--- src/rtl/vga_timing_ctrl.sv ---
// vga_timing_ctrl: VGA raster timing generator with a fixed two-stage output pipeline.
//
// Counter state T (h_cnt, v_cnt) produces:
//   - oVGA_X / oVGA_Y at T+1. These go to the pattern generator, which returns colour
//     on iRed / iGreen / iBlue in the cycle that X/Y are shown.
//   - oVGA_HS / oVGA_VS / oVGA_BLANK_n and oVGA_R/G/B together at T+2.
//   - oFrame_start: a one-cycle pulse while X/Y show (0,0) after a wrap from the last pixel.
//     It does not pulse for the partial frame that follows reset.
//
// Ports:
//   iVGA_CLK                     pixel clock (the only clock)
//   iRST_n                       asynchronous active-low reset
//   oVGA_X, oVGA_Y     [9:0]     pixel column/row; 0 outside the visible range
//   iRed, iGreen, iBlue [9:0]    colour from the pattern generator
//   oVGA_R, oVGA_G, oVGA_B [9:0] colour to the DAC; 0 during blanking
//   oVGA_HS, oVGA_VS             active-low syncs
//   oVGA_BLANK_n                 high while a visible pixel is on the output
//   oFrame_start                 one pulse per frame
//
// Optional feature: define VGA_TIMING_BORDER_EN to force colour 10'h3FF on the outermost
// visible rows and columns.
module vga_timing_ctrl #(
  parameter int unsigned H_VISIBLE = 640,
  parameter int unsigned H_FRONT   = 16,
  parameter int unsigned H_SYNC    = 96,
  parameter int unsigned H_BACK    = 48,
  parameter int unsigned V_VISIBLE = 480,
  parameter int unsigned V_FRONT   = 10,
  parameter int unsigned V_SYNC    = 2,
  parameter int unsigned V_BACK    = 33
) (
  input  logic       iVGA_CLK,
  input  logic       iRST_n,
  output logic [9:0] oVGA_X,
  output logic [9:0] oVGA_Y,
  input  logic [9:0] iRed,
  input  logic [9:0] iGreen,
  input  logic [9:0] iBlue,
  output logic [9:0] oVGA_R,
  output logic [9:0] oVGA_G,
  output logic [9:0] oVGA_B,
  output logic       oVGA_HS,
  output logic       oVGA_VS,
  output logic       oVGA_BLANK_n,
  output logic       oFrame_start
);

  localparam logic [9:0] H_VIS      = 10'(H_VISIBLE);
  localparam logic [9:0] H_SYNC_BEG = 10'(H_VISIBLE + H_FRONT);
  localparam logic [9:0] H_SYNC_END = 10'(H_VISIBLE + H_FRONT + H_SYNC - 1);
  localparam logic [9:0] H_MAX      = 10'(H_VISIBLE + H_FRONT + H_SYNC + H_BACK - 1);
  localparam logic [9:0] V_VIS      = 10'(V_VISIBLE);
  localparam logic [9:0] V_SYNC_BEG = 10'(V_VISIBLE + V_FRONT);
  localparam logic [9:0] V_SYNC_END = 10'(V_VISIBLE + V_FRONT + V_SYNC - 1);
  localparam logic [9:0] V_MAX      = 10'(V_VISIBLE + V_FRONT + V_SYNC + V_BACK - 1);

  logic [9:0] h_cnt, v_cnt;
  logic [9:0] h_cnt_nxt, v_cnt_nxt;
  logic       h_last, v_last;
  logic       h_vis, v_vis;
  logic       hs_now_n, vs_now_n;

  // Set while the counters sit at (0,0) after a wrap; delays the frame pulse onto the
  // cycle where X/Y show (0,0).
  logic       wrap;

  // Stage-1 flags for the counter state of the previous cycle.
  logic       vis1, hs1_n, vs1_n;

  always_comb begin
    h_last    = (h_cnt == H_MAX);
    v_last    = (v_cnt == V_MAX);
    h_vis     = (h_cnt < H_VIS);
    v_vis     = (v_cnt < V_VIS);
    hs_now_n  = !((h_cnt >= H_SYNC_BEG) && (h_cnt <= H_SYNC_END));
    vs_now_n  = !((v_cnt >= V_SYNC_BEG) && (v_cnt <= V_SYNC_END));
    h_cnt_nxt = h_last ? 10'd0 : h_cnt + 10'd1;
    v_cnt_nxt = v_cnt;
    if (h_last) begin
      v_cnt_nxt = v_last ? 10'd0 : v_cnt + 10'd1;
    end
  end

  always_ff @(posedge iVGA_CLK or negedge iRST_n) begin
    if (!iRST_n) begin
      h_cnt        <= '0;
      v_cnt        <= '0;
      oVGA_X       <= '0;
      oVGA_Y       <= '0;
      wrap         <= 1'b0;
      oFrame_start <= 1'b0;
      vis1         <= 1'b0;
      hs1_n        <= 1'b1;
      vs1_n        <= 1'b1;
      oVGA_HS      <= 1'b1;
      oVGA_VS      <= 1'b1;
      oVGA_BLANK_n <= 1'b0;
    end else begin
      h_cnt        <= h_cnt_nxt;
      v_cnt        <= v_cnt_nxt;
      oVGA_X       <= h_vis ? h_cnt : 10'd0;
      oVGA_Y       <= v_vis ? v_cnt : 10'd0;
      wrap         <= h_last && v_last;
      oFrame_start <= wrap;
      vis1         <= h_vis && v_vis;
      hs1_n        <= hs_now_n;
      vs1_n        <= vs_now_n;
      oVGA_HS      <= hs1_n;
      oVGA_VS      <= vs1_n;
      oVGA_BLANK_n <= vis1;
    end
  end

`ifdef VGA_TIMING_BORDER_EN
  localparam logic [9:0] H_LAST_VIS = 10'(H_VISIBLE - 1);
  localparam logic [9:0] V_LAST_VIS = 10'(V_VISIBLE - 1);

  logic border1;

  always_ff @(posedge iVGA_CLK or negedge iRST_n) begin
    if (!iRST_n) begin
      border1 <= 1'b0;
      oVGA_R  <= '0;
      oVGA_G  <= '0;
      oVGA_B  <= '0;
    end else begin
      border1 <= h_vis && v_vis &&
                 ((h_cnt == 10'd0) || (h_cnt == H_LAST_VIS) ||
                  (v_cnt == 10'd0) || (v_cnt == V_LAST_VIS));
      if (vis1) begin
        oVGA_R <= border1 ? 10'h3FF : iRed;
        oVGA_G <= border1 ? 10'h3FF : iGreen;
        oVGA_B <= border1 ? 10'h3FF : iBlue;
      end else begin
        oVGA_R <= '0;
        oVGA_G <= '0;
        oVGA_B <= '0;
      end
    end
  end
`else
  // Input colour is only sampled while the delayed visible flag is set.
  always_ff @(posedge iVGA_CLK or negedge iRST_n) begin
    if (!iRST_n) begin
      oVGA_R <= '0;
      oVGA_G <= '0;
      oVGA_B <= '0;
    end else begin
      oVGA_R <= vis1 ? iRed   : 10'd0;
      oVGA_G <= vis1 ? iGreen : 10'd0;
      oVGA_B <= vis1 ? iBlue  : 10'd0;
    end
  end
`endif

endmodule

--- config.mk ---
export PLATFORM = asap7
export DESIGN_NAME = vga_timing_ctrl
export DESIGN_NICKNAME = d
export VERILOG_FILES = /design/src/rtl/vga_timing_ctrl.sv
export SDC_FILE = /design/constraint.sdc
export NUM_CORES = 1
export LEC_CHECK = 0
export BUFFER_PORTS_ARGS = -buffer_cell BUFx2_ASAP7_75t_R
export CAP_MARGIN = 20
export CORE_ASPECT_RATIO = 0.6
export CORE_MARGIN = 1.2
export CORE_UTILIZATION = 35
export CORNER = TC
export CTS_BUF_LIST = BUFx4_ASAP7_75t_R
export DETAILED_ROUTE_END_ITERATION = 12
export GPL_TIMING_DRIVEN = 0
export SLEW_MARGIN = 10
export SYNTH_ARGS = -nofsm -noshare
export SYNTH_HDL_FRONTEND = slang
export SYNTH_SLANG_ARGS = --single-unit
--- constraint.sdc ---
# times in ps, capacitances in fF
create_clock -name iVGA_CLK -period 610 [get_ports iVGA_CLK]
set_input_delay 61 -clock iVGA_CLK [delete_from_list [all_inputs] [get_ports iVGA_CLK]]
set_output_delay 61 -clock iVGA_CLK [all_outputs]
set_load 10 [all_outputs]
After elaboration in Yosys (flattened, before gate mapping)
Index checks and enable logic that the tools add are counted.

Order comparisons: 6. Add/subtract/negate cells: 2. Mux-type cells: 7. Reductions and logical operators: 6. Equal/unequal tests: 2.

Operators by type and width (count): two-way mux 10 bit (7); adder 10 x 1 -> 10 bit, second input constant (2); equality test 10 bit, second input constant (2); greater-or-equal comparator 10 bit, second input constant (1); greater-or-equal comparator 10 x 9 -> 1 bit, second input constant (1); less-or-equal comparator 10 bit, second input constant (1); less-or-equal comparator 10 x 9 -> 1 bit, second input constant (1); less-than comparator 10 bit, second input constant (1); less-than comparator 10 x 9 -> 1 bit, second input constant (1); logical AND 1 bit (4); zero test 1 bit (2).

Bits in registers: 78. Output and inout port bits: 54. Input bits: 32. Logic and storage cells: 38.

Logic depth before layout (Yosys ltp)
Gate-level depths: netlist of run 1.

Depth in word-level cells: 3. Mapped depth: 6. Mapped depth without buffers: 4.

Worst setup path before layout of run 1
No wires, ideal clock.

Kind: register -> register. Start point: register h_cnt[0]. End point: register v_cnt[8]. Setup time: 24.7 ps. Arrival time: 281.6 ps. Stages on the path, launching flop included: 7. Path buffers: 2. Setup slack: 303.7 ps. Required time: 585.3 ps. Period minus slack after synthesis: 306.3 ps. Cells stage by stage: DFFASRHQNx1 > OR5x1 > BUFx6f > OR4x1 > BUFx6f > OR5x1 > XNOR2x1.

Word-level cells in the longest chain between the ends: 1.

Ends and longest elaborated chain: from (decl) (line 57) `logic [9:0] h_cnt, v_cnt;`; from (signal assigned) (line 99) `h_cnt <= h_cnt_nxt;`; equality test 10 bit (line 71) `h_last = (h_cnt == H_MAX);`; to (signal assigned) (line 100) `v_cnt <= v_cnt_nxt;`; to (decl) (line 57).

Every way passes these cells. A chain may end at the register's enable or synchronous reset.

Worst setup path after layout of run 1
Same ends and word-level chain as after synthesis.

==> flow_summary.ini, run 1 <==
[finish]
layout.cells.most_common_list = BUFx2_ASAP7_75t_R, DFFASRHQNx1_ASAP7_75t_R, TIEHIx1_ASAP7_75t_R, INVx1_ASAP7_75t_R, AND2x2_ASAP7_75t_R
design_area_um2 = 59.3
nets = 485
mostFrequentLayoutCell = BUFx2_ASAP7_75t_R
drive_gt1_share_pct = 36.7
n_antenna_cell = 0
area_growth_syn_to_layout_pct = 30.6

[clock_tree]
cts-hold-fix-buffers = 1
cts-resized-gates = 0
cts_max_level = 3
tritoncts = built
cts-root-buf = BUFx4_ASAP7_75t_R
clk_pin_slew_worst_paths_ps = 25
cts_inserted_buffers = 9
post-cts-setup-buffer-count = 0
cts.sinks = 77
cts_max_path_buffers = 2
clk-insertion-delay-late_ps = 64

[status]
outcome = complete, no violations

[power_and_ir_drop]
clock_power_share_pct = 39.4
overall_power_after_layout_uw = 225
ir_worst_vdd_mv = 1.31
net_switching_power_uw = 78.5
intPower_uw = 146
p_comb_share_pct = 14.0
sequential_fraction_of_design_power_pct = 46.7
power_density_nw_per_um2 = 3790
cellLeakagePower_nw = 41.3
sw_share_pct = 34.9

[die]
row_count = 32
ioPinCount = 86
die_width_um = 17.1
core_ar_um2 = 126
floorplan.die_area_um2 = 192
die_height_um = 11.2
initial_core_util_pct = 35.9

[timing]
transition_time_of_the_tightest_slew_check_pin_ps = 100
maxClockFrequency_mhz = 3140
final.period_utilization_pct = 52.3
skew_ps = 4.61
setup-tns-final_ps = 0
final_hold_vio_count = 0
final_worst_hold_slack_ps = 8.25
grt_setup_unrepaired = no
setup-violations-final = 0
final_critical_path_setup_slack_ps = 291
finalMaxSlewViolations = 0
min_period_ps = 319
relSlewSlack_pct = 68.7

[placement]
io_buffers = 84
globalplace.congestion = 0.550
placed_cell_area_um2 = 57.5
dp.final_hpwl_um = 607
post-place-ws_ps = 291

[detailed_routing]
routed.top_layer = M5
drc = 0
dr.first_iter.drc_count = 57
via_count = 2783
vias_per_cell = 5.33
dr_pass1_iterations = 2
drt-m2-wl_um = 351
drtAntennaViolNets = 0
route.detailed.wl_per_inst_um = 1.51
m4RoutedLength_um = 58
drt_wl_total_um = 786
detailroute.wirelength.m3_um = 340

[logic_synthesis]
yosysUniqueCellTypes = 24
synth.ff_latch_count = 77
synthesis.area_um2 = 45.4
synthesis.area_per_instance_um2 = 0.163
cells_after_synth = 279
synth.yosys.warnings = 1
sequential_area_share_after_synthesis_pct = 64.3

[setup_path]
worst_setup_path_end_kind = flip-flop
arrival_ps = 365
crit_slowest_cell = DFFASRHQNx1_ASAP7_75t_R
critical_path_class = reg2reg
critical_path.top_delay_family = simple AND/OR/NAND/NOR gates
worstPathCellList = OR5x1 > BUFx6f > OR4x1 > BUFx6f > OR5x1 > XNOR2x1
reg2regPathDepth = 6
path_buf_inv = 2
rr_endpoint = v_cnt[8]
cp.required_ps = 657
r2r_setup_slack_ps = 291
critPathMaxFanout = 10
worstSetupStartpointType = flip-flop
critical-path-max-stage-delay_ps = 85
regToRegStartpoint = h_cnt[0]

[min_path]
holdCritPathClass = in2async

[grt]
groute.usage.overall_pct = 5.24
grt_overflow = 0
grt_first_pass_wirelength_um = 1280
via_count_of_the_first_global_routing_pass = 2619
grt_max_degree = 39

[run]
max_cap_violations = 0
-- Yosys cell counts, drive strengths merged --
cell type  number  area, µm²
DFFASRHQN      77       29.2
INV            70       3.06
AND2           36       3.15
NOR2           21       1.84
BUF            13       1.09
OR3            10      0.875
XNOR2           9       1.47
OR5             8      0.933
OAI21           6      0.700
OR4             6      0.612
AND3            4      0.350
NAND2           4      0.350
OR2             3      0.292
XOR2            3      0.481
AO21            2      0.175
OA21            2      0.204
AOI21           1      0.117
AOI22           1      0.146
NOR3            1      0.292
TIEHI           1     0.0437
TIELO           1     0.0437
-- area by class of cell --
type | count | area, µm²
Buffer | 13 | 1.09
Multi-Input combinational cell | 117 | 12.0
Timing Repair Buffer | 87 | 6.97
Tap cell | 64 | 1.87
Sequential cell | 77 | 29.2
Inverter | 70 | 3.06
Clock buffer | 9 | 0.919
Fill cell | 683 | 67.1
Tie cell | 78 | 3.41
Clock inverter | 7 | 0.816
-- worst max path at each step --
stage,startpoint,to,slack [ps],cells after the start
detailed placement,h_cnt[0],v_cnt[8],291,6
global placement,h_cnt[0],v_cnt[8],292,6
floorplan,h_cnt[0],v_cnt[8],304,6
CTS,h_cnt[0],v_cnt[8],291,6
global route,h_cnt[0],v_cnt[8],282,6
finish,h_cnt[0],v_cnt[8],291,6
-- registers in the layout, summed over array words and instances (netlist names) --
register      cells
vis1              1
oVGA_BLANK_n      1
oVGA_B           10
oVGA_Y            9
oVGA_VS           1
oVGA_G           10
oVGA_X           10
hs1_n             1
wrap              1
v_cnt            10
oVGA_HS           1
oVGA_R           10
oFrame_start      1
h_cnt            10
vs1_n             1
-- logic make-up (layout without fill, tap and decap cells) --
logic type	count (synthesis)	after routing	share of synthesized area, %
other	2	78	0.193
XOR/XNOR	12	12	4.30
AO/OA/AOI/OAI	12	12	2.95
buffers and inverters	83	186	9.15
AND/OR/NAND/NOR	93	93	19.1
flip-flops	77	77	64.3
-- worst reg2reg max path, stage by stage, from the launching register on --
cell and delay (ps):
DFFASRHQNx1_ASAP7_75t_R 85, OR5x1_ASAP7_75t_R 58, BUFx6f_ASAP7_75t_R 24, OR4x1_ASAP7_75t_R 41, BUFx6f_ASAP7_75t_R 26, OR5x1_ASAP7_75t_R 54
XNOR2x1_ASAP7_75t_R 14
-- layer usage --
layer / vias to the layer above / global-route usage [%]
M2: 1496 / 12.7
M7: - / 0
M6: 0 / 0
M5: 0 / 1.82
M3: 153 / 9.11
M1: 1085 / -
M4: 49 / 2.27
-- metrics by stage --
stage	cells	util [%]
finish	522	46.9
global route	522	46.9
CTS	522	46.9
detailed placement	505	45.5
global placement	503	44.9
floorplan	355	-
-- power groups by stage --
| stage | sequential (mW) | combinational, mW | clock [mW] |
|---|---|---|---|
| final | 0.105 | 0.0314 | 0.0884 |
| after floorplan | 0.108 | 0.0197 | 0 |
| after CTS | 0.105 | 0.0316 | 0.0908 |
| after global placement | 0.108 | 0.0297 | 0 |
| after detailed placement | 0.108 | 0.0314 | 0 |
| after global routing | 0.105 | 0.0330 | 0.0956 |
Note: power is estimated with default switching activity, not from simulation.
==> run 2, diff against run 1 <==
Clock period 610 ps to 290 ps, I/O delays scaled along.
==> run 2 against run 1 <==
Compared with the run above: non-clock buffer count is 73 higher; die area stayed put; sequential power is 110% higher; largest power group unchanged; highest routed layer unchanged.
==> flow_summary.ini, run 2 (synthesis results as in run 1) <==
[power_and_ir_drop]
sequential_fraction_of_design_power_pct = 45.4
ir_worst_vdd_mv = 3.18
clock_power_share_pct = 38.2
power_density_nw_per_um2 = 7530
intPower_uw = 317
sw_share_pct = 34.7
p_comb_share_pct = 16.3
net_switching_power_uw = 169
cellLeakagePower_nw = 47.4

[placement]
globalplace.congestion = 0.537
io_buffers = 84
dp.final_hpwl_um = 605

[setup_path]
critPathMaxFanout = 9
crit_slowest_cell = DFFASRHQNx1_ASAP7_75t_R
cp.required_ps = 337
arrival_ps = 326
path_buf_inv = 2
crit_path_frequent_cell = BUFx6f_ASAP7_75t_R
critical_path.top_delay_family = simple AND/OR/NAND/NOR gates
worstPathCellList = OR5x1 > BUFx6f > OR4x1 > BUFx6f > OR3x1 > XNOR2x2
critical_path_class = reg2reg
worst_setup_path_end_kind = flip-flop
worstSetupStartpointType = flip-flop
critical-path-max-stage-delay_ps = 64

[finish]
n_antenna_cell = 0
nets = 558
register_area_um2 = 29.2
area_of_combinational_cells_with_multiple_inputs_um2 = 12.0
area_growth_syn_to_layout_pct = 42.1
drive_gt1_share_pct = 45.4
postLayoutCoreUtil_pct = 51.0
layout.cells.most_common_list = BUFx2_ASAP7_75t_R, DFFASRHQNx1_ASAP7_75t_R, TIEHIx1_ASAP7_75t_R, INVx1_ASAP7_75t_R, AND2x2_ASAP7_75t_R
mostFrequentLayoutCell = BUFx2_ASAP7_75t_R
nFillCells = 635

[grt]
via_count_of_the_first_global_routing_pass = 3007
grt_overflow = 0
grt_first_pass_wirelength_um = 1440
grt_max_degree = 41
groute.usage.overall_pct = 5.80

[status]
outcome = complete, no violations

[timing]
finalMaxSlewViolations = 0
maxClockFrequency_mhz = 3580
transition_time_of_the_tightest_slew_check_pin_ps = 102
grt_setup_unrepaired = no
final_hold_vio_count = 0
min_period_ps = 279
setup-tns-final_ps = 0
final.period_utilization_pct = 96.2
relSlewSlack_pct = 68.1
skew_ps = 3.87
setup-violations-final = 0

[die]
core_ar_um2 = 126
row_count = 32
initial_core_util_pct = 35.9
die_height_um = 11.2
die_width_um = 17.1
floorplan.die_area_um2 = 192
ioPinCount = 86

[clock_tree]
tritoncts = built
cts.sinks = 77
clk-insertion-delay-late_ps = 63
cts_max_level = 3
cts-root-buf = BUFx4_ASAP7_75t_R
cts-resized-gates = 0
cts_max_path_buffers = 2
clk_pin_slew_worst_paths_ps = 27
cts_inserted_buffers = 9

[detailed_routing]
dr.first_iter.drc_count = 53
dr_pass1_iterations = 3
drtAntennaViolNets = 0
via_count = 3130
drt_wl_total_um = 859
drc = 0
vias_per_cell = 5.26
route.detailed.wl_per_inst_um = 1.44

[min_path]
holdCritPathClass = in2reg

[run]
max_cap_violations = 0
run 2: worst register-to-register path, stage delays in order, from the launching register on:
cell	delay (ps)
DFFASRHQNx1_ASAP7_75t_R	64
OR5x1_ASAP7_75t_R	54
BUFx6f_ASAP7_75t_R	22
OR4x1_ASAP7_75t_R	39
BUFx6f_ASAP7_75t_R	23
OR3x1_ASAP7_75t_R	32
XNOR2x2_ASAP7_75t_R	29
run 2: cell type report:
type / count / share of cell area, %
Buffer: 13 / 1.69
Clock buffer: 9 / 1.42
Clock inverter: 7 / 1.24
Inverter: 70 / 4.74
Multi-Input combinational cell: 117 / 18.6
Sequential cell: 77 / 45.2
Tap cell: 64 / 2.89
Tie cell: 78 / 5.29
Timing Repair Buffer: 160 / 18.9
run 2: layer usage:
layer  part of all wire (%)  GRT usage (%)  wire [µm]
M2                       40           13.5        346
M3                       45           10.8        387
M4                       10           2.51         88
M5                      4.2           1.75         36
M6                        0              0          0
M7                        0              0          0
run 2: per-stage QoR:
step / hold slack, ps / cells / worst slack (ps) / cell area (µm²) / power, mW
2_1_floorplan: 2.33 / 355 / -5.31 / 48.7 / 0.269
3_3_place_gp: 47.1 / 503 / -16.1 / 56.7 / 0.290
3_5_place_dp: 46.9 / 504 / -19.0 / 57.2 / 0.292
4_1_cts: 12.5 / 589 / 1.32 / 64.0 / 0.489
5_1_grt: 10.0 / 595 / 1.76 / 64.5 / 0.503
6_report: 13.3 / 595 / 11.0 / 64.5 / 0.486
run 2: what timing repair did:
action                                  in CTS  in global routing
hold buffers                                64                  0
pin swaps                                    0                  1
endpoints found under the setup margin       5                  4
endpoints found under the hold margin       65                  0
setup buffers                                5                  6
run 2: final timing paths:
check / start / end / slack, ps / depth (start not counted)
hold reg to reg: vs1_n / oVGA_VS / 46 / 1
min in group asynchronous: iRST_n / oVGA_G[1] / 14 / 4
setup reg to reg: h_cnt[0] / v_cnt[6] / 11 / 6
setup / recovery: h_cnt[0] / v_cnt[6] / 11 / 6
hold / removal: iGreen[3] / oVGA_G[3] / 13 / 4
max in group asynchronous: iRST_n / oVGA_HS / 191 / 5
run 2: power by group through the flow:
stage	clock network, mW	logic, mW	registers, mW
floorplan	0	0.0415	0.227
CTS	0.189	0.0795	0.221
global placement	0	0.0624	0.228
finish	0.186	0.0794	0.221
detailed placement	0	0.0648	0.227
global route	0.199	0.0833	0.221
